<file path="config.mk">
export PLATFORM = ihp-sg13g2
export DESIGN_NAME = nand_flash_responder
export DESIGN_NICKNAME = d
export VERILOG_FILES = /design/src/rtl/nand_flash_responder_pkg.sv /design/src/rtl/nand_busy_timer.sv /design/src/rtl/nand_flash_responder.sv
export SDC_FILE = /design/constraint.sdc
export NUM_CORES = 1
export LEC_CHECK = 0
export ABC_AREA = 1
export BUFFER_PORTS_ARGS = -buffer_cell sg13g2_buf_4
export CORE_UTILIZATION = 52
export CTS_CLUSTER_DIAMETER = 80
export CTS_CLUSTER_SIZE = 7
export DETAILED_ROUTE_END_ITERATION = 7
export PLACE_DENSITY = 0.81
export SLEW_MARGIN = 20
export SYNTH_ARGS = -nofsm -noshare
export SYNTH_HDL_FRONTEND = slang
export SYNTH_SLANG_ARGS = --single-unit
</file>
<file path="constraint.sdc">
create_clock -name clk -period 1.8 [get_ports clk]
set_input_delay 0 -clock clk [delete_from_list [all_inputs] [get_ports clk]]
set_output_delay 0 -clock clk [all_outputs]
set_load 0.02 [all_outputs]
</file>
<file path="src/rtl/nand_flash_responder_pkg.sv">
// Shared definitions for the NAND flash responder:
// command opcodes, page geometry and the FSM state encoding.
package nand_flash_responder_pkg;

   localparam logic [7:0] CMD_READ0    = 8'h00;
   localparam logic [7:0] CMD_READ1    = 8'h01;
   localparam logic [7:0] CMD_PROG     = 8'h80;
   localparam logic [7:0] CMD_PROG_CFM = 8'h10;
   localparam logic [7:0] CMD_RESET    = 8'hFF;

   localparam int PAGE_BYTES = 512;
   localparam int COL_W      = 9;

   localparam logic [COL_W-1:0] COL_LAST = COL_W'(PAGE_BYTES - 1);

   typedef enum logic [2:0] {
      S_IDLE,
      S_ADDR,
      S_BUSY_RD,
      S_RD_OUT,
      S_PG_DATA,
      S_BUSY_PG,
      S_BUSY_RST
   } state_e;

   typedef enum logic {
      M_READ,
      M_PROG
   } mode_e;

endpackage

</file>
<file path="src/rtl/nand_busy_timer.sv">
// Loadable down-counter that owns the ready/busy pin.
// RB is low while the count is non-zero.
module nand_busy_timer #(
   parameter int CNT_W = 8
) (
   input  logic             clk_i,
   input  logic             rst_i,
   input  logic             load_i,
   input  logic [CNT_W-1:0] val_i,
   output logic             rb_o,
   output logic             last_o,
   output logic             done_o
);

   logic [CNT_W-1:0] cnt_q;
   logic [CNT_W-1:0] cnt_d;

   // next count: reload wins, otherwise count down to zero
   always_comb begin
      cnt_d = cnt_q;
      if (load_i) begin
         cnt_d = val_i;
      end else if (cnt_q != '0) begin
         cnt_d = cnt_q - 1'b1;
      end
   end

   // count and registered ready flag
   always_ff @(posedge clk_i or posedge rst_i) begin
      if (rst_i) begin
         cnt_q <= '0;
         rb_o  <= 1'b1;
      end else begin
         cnt_q <= cnt_d;
         rb_o  <= (cnt_d == '0);
      end
   end

   // done marks the final busy cycle, last the one before it
   assign done_o = (cnt_q == CNT_W'(1));
   assign last_o = (cnt_q == CNT_W'(2));

endmodule

</file>
<file path="src/rtl/nand_flash_responder.sv">
// NAND flash target: decodes CLE/ALE/WEN/REN bus cycles for the
// 512-byte page read/program/reset subset over an external page memory.
module nand_flash_responder
   import nand_flash_responder_pkg::*;
#(
   parameter int ROW_W  = 16,
   parameter int T_R    = 20,
   parameter int T_PROG = 50,
   parameter int T_RST  = 10
) (
   input  logic             clk,
   input  logic             rst,
   input  logic [7:0]       F_IO_IN,
   output logic [7:0]       F_IO_OUT,
   output logic             F_IO_OE,
   input  logic             F_CLE,
   input  logic             F_ALE,
   input  logic             F_WEN,
   input  logic             F_REN,
   output logic             F_RB,
   output logic [ROW_W+8:0] mem_addr,
   output logic             mem_we,
   output logic [7:0]       mem_wdata,
   input  logic [7:0]       mem_rdata
);

   localparam int T_MX = (T_R > T_PROG) ?
                         ((T_R > T_RST) ? T_R : T_RST) :
                         ((T_PROG > T_RST) ? T_PROG : T_RST);
   localparam int TW = $clog2(T_MX + 1);

   state_e             state_q;
   mode_e              mode_q;
   logic               half_q;
   logic [COL_W-1:0]   col_q;
   logic [ROW_W-1:0]   row_q;
   logic [7:0]         row_lo_q;
   logic [1:0]         acnt_q;
   logic               full_q;
   logic               wen_q, ren_q;
   logic               oe_q;
   logic [7:0]         dout_q;
   logic               pf0_q, pf1_q;
   logic [ROW_W+8:0]   maddr_q;
   logic               mwe_q;
   logic [7:0]         mwd_q;

   logic               wen_rise, ren_rise;
   logic               cmd_v, adr_v, dat_v;
   logic               busy;
   logic               tmr_load, tmr_last, tmr_done;
   logic [TW-1:0]      tmr_val;

   assign wen_rise = F_WEN & ~wen_q;
   assign ren_rise = F_REN & ~ren_q;
   assign cmd_v    = wen_rise & F_CLE & ~F_ALE;
   assign adr_v    = wen_rise & F_ALE & ~F_CLE;
   assign dat_v    = wen_rise & ~F_CLE & ~F_ALE;
   assign busy     = (state_q == S_BUSY_RD) ||
                     (state_q == S_BUSY_PG) ||
                     (state_q == S_BUSY_RST);

   // busy-timer reload: same priority as the FSM below
   always_comb begin
      tmr_load = 1'b0;
      tmr_val  = '0;
      if (cmd_v && (F_IO_IN == CMD_RESET)) begin
         tmr_load = 1'b1;
         tmr_val  = TW'(T_RST);
      end else if (cmd_v) begin
         if ((state_q == S_PG_DATA) && (F_IO_IN == CMD_PROG_CFM)) begin
            tmr_load = 1'b1;
            tmr_val  = TW'(T_PROG);
         end
      end else if ((state_q == S_ADDR) && adr_v &&
                   (acnt_q == 2'd2) && (mode_q == M_READ)) begin
         tmr_load = 1'b1;
         tmr_val  = TW'(T_R);
      end else if ((state_q == S_RD_OUT) && ren_rise &&
                   (col_q == COL_LAST)) begin
         tmr_load = 1'b1;
         tmr_val  = TW'(T_R);
      end
   end

   nand_busy_timer #(
      .CNT_W (TW)
   ) u_timer (
      .clk_i  (clk),
      .rst_i  (rst),
      .load_i (tmr_load),
      .val_i  (tmr_val),
      .rb_o   (F_RB),
      .last_o (tmr_last),
      .done_o (tmr_done)
   );

   // bus-cycle FSM with registered pad and memory outputs
   always_ff @(posedge clk or posedge rst) begin
      if (rst) begin
         state_q  <= S_IDLE;
         mode_q   <= M_READ;
         half_q   <= 1'b0;
         col_q    <= '0;
         row_q    <= '0;
         row_lo_q <= '0;
         acnt_q   <= '0;
         full_q   <= 1'b0;
         wen_q    <= 1'b1;
         ren_q    <= 1'b1;
         oe_q     <= 1'b0;
         dout_q   <= '0;
         pf0_q    <= 1'b0;
         pf1_q    <= 1'b0;
         maddr_q  <= '0;
         mwe_q    <= 1'b0;
         mwd_q    <= '0;
      end else begin
         wen_q <= F_WEN;
         ren_q <= F_REN;
         mwe_q <= 1'b0;
         pf0_q <= 1'b0;
         pf1_q <= pf0_q;
         if (pf1_q) begin
            dout_q <= mem_rdata;
         end
         oe_q <= (state_q == S_RD_OUT) && !F_REN &&
                 F_WEN && wen_q && !F_CLE && !F_ALE;

         if (cmd_v && (F_IO_IN == CMD_RESET)) begin
            state_q <= S_BUSY_RST;
            col_q   <= '0;
            row_q   <= '0;
            half_q  <= 1'b0;
         end else if (cmd_v) begin
            if (!busy) begin
               unique case (F_IO_IN)
                  CMD_READ0, CMD_READ1: begin
                     half_q  <= F_IO_IN[0];
                     mode_q  <= M_READ;
                     acnt_q  <= '0;
                     state_q <= S_ADDR;
                  end
                  CMD_PROG: begin
                     half_q  <= 1'b0;
                     mode_q  <= M_PROG;
                     acnt_q  <= '0;
                     full_q  <= 1'b0;
                     state_q <= S_ADDR;
                  end
                  CMD_PROG_CFM: begin
                     if (state_q == S_PG_DATA) begin
                        state_q <= S_BUSY_PG;
                     end
                  end
                  default: ;
               endcase
            end
         end else begin
            unique case (state_q)
               S_ADDR: begin
                  if (adr_v) begin
                     acnt_q <= acnt_q + 2'd1;
                     unique case (acnt_q)
                        2'd0: col_q <= {half_q, F_IO_IN};
                        2'd1: row_lo_q <= F_IO_IN;
                        2'd2: begin
                           row_q   <= ROW_W'({F_IO_IN, row_lo_q});
                           state_q <= (mode_q == M_READ) ?
                                      S_BUSY_RD : S_PG_DATA;
                        end
                        default: ;
                     endcase
                  end
               end
               S_BUSY_RD: begin
                  if (tmr_last) begin
                     maddr_q <= {row_q, col_q};
                     pf0_q   <= 1'b1;
                  end
                  if (tmr_done) begin
                     state_q <= S_RD_OUT;
                  end
               end
               S_RD_OUT: begin
                  if (ren_rise) begin
                     if (col_q == COL_LAST) begin
                        col_q   <= '0;
                        row_q   <= row_q + 1'b1;
                        half_q  <= 1'b0;
                        state_q <= S_BUSY_RD;
                     end else begin
                        col_q   <= col_q + 1'b1;
                        maddr_q <= {row_q, col_q + 1'b1};
                        pf0_q   <= 1'b1;
                     end
                  end
               end
               S_PG_DATA: begin
                  if (dat_v && !full_q) begin
                     mwe_q   <= 1'b1;
                     maddr_q <= {row_q, col_q};
                     mwd_q   <= F_IO_IN;
                     col_q   <= col_q + 1'b1;
                     if (col_q == COL_LAST) begin
                        full_q <= 1'b1;
                     end
                  end
               end
               S_BUSY_PG, S_BUSY_RST: begin
                  if (tmr_done) begin
                     state_q <= S_IDLE;
                  end
               end
               default: ;
            endcase
         end
      end
   end

   assign F_IO_OUT  = dout_q;
   assign F_IO_OE   = oe_q;
   assign mem_addr  = maddr_q;
   assign mem_we    = mwe_q;
   assign mem_wdata = mwd_q;

endmodule

</file>
==> impl_metrics.tcl, run 1 <==
set metrics [dict create \
    grt_antenna_before_repair 0 \
    vdd_drop_max_mv 14.8 \
    finalInstanceArea_um2 10600 \
    startpoint "col_q[0]$_DFFE_PP0P_" \
    synth_cell_types 29 \
    drt_iter0_markers 305 \
    area_growth_pct 21.6 \
    finClkSkew_ns 0.0134 \
    dp_cells 657 \
    well_tap_count 0 \
    clock_sinks 95 \
    min_period_ns 1.71 \
    p_per_area_nw_per_um2 704 \
    syn_avg_cell_area_um2 15.4 \
    max_stage_delay_ns 0.21 \
    track_usage 0.0869 \
    drv_cap 0 \
    gp_congestion 0.529 \
    start_util 0.542 \
    netlist_area_um2 8690 \
    fmax_mhz 584 \
    hold_path_end "full_q$_DFFE_PP0P_" \
    hpwl_um 12900 \
    fin_util 0.659 \
    worstHoldStart "F_CLE" \
    worst_path_most_repeated_cell "nor2_2" \
    status "finished with violations" \
    clock_latency_ns 0.34 \
    ys_ff_latch 95 \
    nFillCells 793 \
    fanout_violations 1 \
    dr.pass1.iters 4 \
    tns_ns 0 \
    fin_crit_sh 0.952 \
    ys_top_cells_by_count "108 x nand2_1, 98 x o21ai_1, 95 x dfrbpq_1" \
    synthTopCellsByArea "dfrbpq_1 54%, o21ai_1 10%, nand2_1 9.0%" \
    startpoint_type "register" \
    violations "max-fanout violations" \
    finalHoldViolations 0 \
    finalNetCount 724 \
    die_w_um 164 \
    cts_buffer_depth 2 \
    r2r_end "mem_addr[13]$_DFFE_PP0P_" \
    h-tree-depth 4 \
    drive_gt1_frac 0.155 \
    worstHoldPathType "primary input to register" \
    r2r_slack_ns 0.09 \
    die-area_um2 27000 \
    place_area_um2 9780 \
    viasPerCell 6.09 \
    core_area_um2 16000 \
    finalSetupViolations 0 \
    reg2regPathDepth 13 \
    fin_cells 701 \
    ant_nets 0 \
    synthesis.nets 586 \
    path_cells "nand3_1 -> nor2_2 -> nand3_1 -> nor2_2 -> nand2_2 -> nor2_2 -> inv_2 -> o21ai_1 -> buf_8 -> buf_4 -> buf_2 -> nand2_1 -> o21ai_1" \
    power_uw 7440 \
    slew-limit-headroom 0.892 \
    p_leak_uw 0.413 \
    worst_slew_pin_slew_ns 0.271 \
    rsz0062_at_grt "yes" \
    worst_ep_arrival_time_ns 1.91 \
    ioPinCount 66 \
    wire_per_inst_um 24.1 \
    synth_top_area_cell "dfrbpq_1" \
    route.detailed.drc 0 \
    ctsRootBufferMaster "buf_4" \
    core.rowCount 33 \
    grt_start_max_net_pins 17 \
    hold_depth 4 \
    worst-endpoint-required_ns 2.00 \
    worst-path-max-fanout 8 \
    portBuffers 65 \
    cts_tree "built" \
    yosysWarnings 1 \
    critPathCaptureType "register" \
    yosysMostFrequentCell "nand2_1" \
    wl_um 16900 \
    crit_type "register to register" \
    seq_area_um2 4660 \
    cts.clk_slew.worst_paths_ns 0.04 \
    synthCells 564 \
    grt_pass1_vias 4238 \
    synthFlopType "dfrbpq_1" \
    vias 4269 \
    final_max_slew_viol_count 0 \
    ys_seq_area_frac 0.535 \
    grt_overflow 0 \
    antenna_cells 0 \
    reg2reg_from "col_q[0]$_DFFE_PP0P_" \
    die_y_um 164 \
    cts_buffers 17 \
    synth_top_area_frac 0.535 \
    crit_slowest_cell "dfrbpq_2" \
    grt_pass1_wl_um 26800 \
    multiInputGateArea_um2 3350 \
]
-- logic make-up after synthesis --
logic type,after synthesis,synth area share
AND/OR/NAND/NOR,225,0.212
AO/OA/AOI/OAI,130,0.139
buffers and inverters,96,0.0785
flip-flops,95,0.535
multiplexers,10,0.0209
XOR/XNOR,8,0.0134
-- state kept, by name (all words and copies together) (netlist names), 2 cells and up --
signal         flops
mem_addr          25
row_q             16
col_q              9
F_IO_OUT           8
mem_wdata          8
row_lo_q           8
u_timer.cnt_q      6
state_q            3
acnt_q             2
-- placed cells by master, fill, tap and decap left out, types with 21 or more instances in the layout --
cell type	count
nand2_1	108
buf_4	68
o21ai_1	98
nor2_1	42
inv_1	73
dfrbpq_1	94
nand3_1	21
dlygate4sd3_1	21
buf_1	43
a21oi_1	21
-- final cells by class --
type	count	area share
flip-flops and latches	95	0.441
clock inverters	1	0.000515
inverters	76	0.0409
multi-input cells	373	0.317
clock buffers	17	0.0371
repair buffers	139	0.164
-- repair_timing --
action,in CTS,in global routing
gates resized for setup,0,4
hold buffers,21,0
endpoints found under the hold margin,35,0
setup buffers,0,5
setup endpoints to repair,0,22
-- worst max path at each step --
stage,cells past startpoint,endpoint,slack [ns]
floorplan,15,row_q[14]$_DFFE_PP0P_,0.34
global placement,13,mem_addr[13]$_DFFE_PP0P_,0.18
detailed placement,13,mem_addr[13]$_DFFE_PP0P_,0.06
CTS,13,mem_addr[13]$_DFFE_PP0P_,0.02
global route,13,mem_addr[13]$_DFFE_PP0P_,-0.03
finish,13,mem_addr[13]$_DFFE_PP0P_,0.09
-- power by group --
group	internal [µW]	switching [µW]	total [µW]
combinational	985	1250	2230
sequential	3740	274	4020
clock	672	519	1190
total	5400	2040	7440
-- critical path, delay by kind of cell, from the launching register on --
family	cells	cell delay, ns
simple gates	7	0.75
compound gates	2	0.20
flops	1	0.21
buf+inv	4	0.39
-- layer usage --
layer   vias up  routed length [µm]  track usage
Metal1     2189                   -            -
Metal2     1965                9050        0.219
Metal3      108                7280        0.137
Metal4        7                 530            0
Metal5        -                  56            0
-- stage by stage --
stage | worst slack [ns] | hold WS (ns)
2_1_floorplan | 0.339 | 0.0508
3_3_place_gp | 0.184 | 0.134
3_5_place_dp | 0.0627 | 0.142
4_1_cts | 0.0182 | 0.0248
5_1_grt | -0.0323 | 0.0284
6_report | 0.0867 | 0.0365
Note: power is estimated with default switching activity, not from simulation.
==> inputs of run 2 (changes only) <==
--- a/config.mk
+++ b/config.mk
@@ -7,11 +7,11 @@
 export LEC_CHECK = 0
 export ABC_AREA = 1
 export BUFFER_PORTS_ARGS = -buffer_cell sg13g2_buf_4
-export CORE_UTILIZATION = 52
+export CORE_UTILIZATION = 45
 export CTS_CLUSTER_DIAMETER = 80
 export CTS_CLUSTER_SIZE = 7
 export DETAILED_ROUTE_END_ITERATION = 7
-export PLACE_DENSITY = 0.81
+export PLACE_DENSITY = 0.72
 export SLEW_MARGIN = 20
 export SYNTH_ARGS = -nofsm -noshare
 export SYNTH_HDL_FRONTEND = slang
==> run 2 against run 1 <==
  * The run still ends with max-fanout violations unresolved
  * Die area increased by 12%
  * Clock power about the same
  * Power decreased by 0.88%
  * Worst hold slack got worse by 0.0017 ns
  * Register-to-register slack improved by 0.05 ns
  * Routed wire length increased by 1.1%
  * Flip-flop and latch count unchanged
  * Sequential power about the same
  * Clock skew decreased by 0.0036 ns
  * Final area increased by 1.5%
  * Highest routed layer is now Metal4
==> impl_metrics.tcl, run 2 (synthesis gave the netlist of run 1 again) <==
set metrics [dict create \
    crit_slowest_cell "dfrbpq_2" \
    grt_start_max_net_pins 17 \
    fin_crit_sh 0.927 \
    drive_gt1_frac 0.148 \
    place_area_um2 9840 \
    cts_buffer_depth 2 \
    hpwl_um 13200 \
    core.rowCount 36 \
    ioPinCount 66 \
    drv_cap 0 \
    core_area_um2 18800 \
    startpoint_type "register" \
    worst_slew_pin_slew_ns 0.318 \
    finalInstanceArea_um2 10700 \
    reg2regPathDepth 15 \
    ctsRootBufferMaster "buf_4" \
    antenna_cells 0 \
    fmax_mhz 599 \
    wire_per_inst_um 23.6 \
    worst_ep_arrival_time_ns 1.89 \
    finalSetupViolations 0 \
    well_tap_count 0 \
    vias 4207 \
    slew-limit-headroom 0.873 \
    die_w_um 174 \
    fanout_violations 1 \
    viasPerCell 5.81 \
    wl_um 17100 \
    dr.pass1.iters 4 \
    path_cells "nand3_1 -> nor2_2 -> nand3_1 -> nor2_2 -> buf_1 -> buf_1 -> buf_1 -> buf_1 -> buf_1 -> buf_1 -> buf_1 -> buf_1 -> nand2_1 -> a21o_1 -> o21ai_1" \
    cts_buffers 17 \
    p_leak_uw 0.575 \
    final_cell_mix "108 x nand2_1, 98 x o21ai_1, 94 x dfrbpq_1" \
    cts_tree "built" \
    route.detailed.drc 0 \
    status "finished with violations" \
    critPathCaptureType "register" \
    final_max_slew_viol_count 0 \
    layout_commonest_cell "nand2_1" \
    violations "max-fanout violations" \
    clock_sinks 95 \
    vdd_drop_max_mv 8.23 \
    h-tree-depth 4 \
    max_stage_delay_ns 0.21 \
    worstHoldPathType "primary input to register" \
    grt_antenna_before_repair 0 \
    track_usage 0.0778 \
    start_util 0.462 \
    tns_ns 0 \
    area_growth_pct 23.5 \
    die_y_um 174 \
    portBuffers 65 \
    finClkSkew_ns 0.00988 \
    nFillCells 1021 \
    cts.clk_slew.worst_paths_ns 0.04 \
    multiInputGateArea_um2 3350 \
    ant_nets 0 \
    worst_path_most_repeated_cell "buf_1" \
    gp_congestion 0.523 \
    crit_type "register to register" \
    grt_pass1_wl_um 27200 \
    die-area_um2 30300 \
    largest_reg_flops 25 \
    seq_area_um2 4660 \
    worst-endpoint-required_ns 2.02 \
    grt_overflow 0 \
    grt_pass1_vias 4356 \
    hold_depth 6 \
    worst-path-max-fanout 5 \
    finalNetCount 747 \
    drt_iter0_markers 249 \
    p_per_area_nw_per_um2 687 \
    clock_latency_ns 0.35 \
    whs_ns 0.0348 \
    finalHoldViolations 0 \
    min_period_ns 1.67 \
]
## run 2: stage by stage
step	setup WS, ns	power [µW]	std cells	util
6_report	0.132	7380	724	0.571
4_1_cts	0.0972	7390	706	0.563
2_1_floorplan	0.339	5360	564	-
5_1_grt	-0.0305	7770	724	0.571
3_5_place_dp	0.116	6170	667	0.523
3_3_place_gp	0.199	6110	667	0.523
## run 2: timing repair
action                                 CTS  global route
setup endpoints to repair                0            33
hold buffers                            21             0
gates resized for setup                  0             7
setup buffers                            0            18
endpoints found under the hold margin   37             0
## run 2: path summary, 6_finish.rpt
path / start / end / slack [ns]
max: col_q[0]$_DFFE_PP0P_ / mem_addr[7]$_DFFE_PP0P_ / 0.13
min: F_CLE / acnt_q[1]$_DFFE_PP0P_ / 0.03
max reg2reg: col_q[0]$_DFFE_PP0P_ / mem_addr[7]$_DFFE_PP0P_ / 0.13
min reg2reg: pf0_q$_DFF_PP0_ / pf1_q$_DFF_PP0_ / 0.19
max in group asynchronous: rst / F_IO_OUT[6]$_DFFE_PP0P_ / 0.95
min in group asynchronous: rst / u_timer.rb_o$_DFF_PP1_ / 0.31
## run 2: area by class of cell
class	instances	area share
clock inverters	1	0.000507
flip-flops and latches	95	0.434
clock buffers	17	0.0365
inverters	76	0.0402
repair buffers	162	0.176
multi-input cells	373	0.313
## run 2: power by group
| part | switching (µW) | internal [µW] |
|---|---|---|
| Clock | 500 | 673 |
| Sequential | 263 | 3740 |
| Combinational | 1210 | 985 |
| Total | 1970 | 5400 |
## run 2: worst max-delay path: cells and delay by family, from the launching register on
kind	cells	cell delay [ns]
AND/OR/NAND/NOR	5	0.57
buffers and inverters	8	0.54
flip-flops	1	0.21
AO/OA/AOI/OAI	2	0.23
## run 2: routing by layer
metal | vias to the layer above | track usage | routed length (µm) | share of wire
Metal5 | - | 0 | 0 | 0
Metal4 | 0 | 0.00223 | 603 | 0.035
Metal3 | 89 | 0.129 | 7830 | 0.46
Metal2 | 1885 | 0.187 | 8660 | 0.51
Metal1 | 2233 | - | - | -
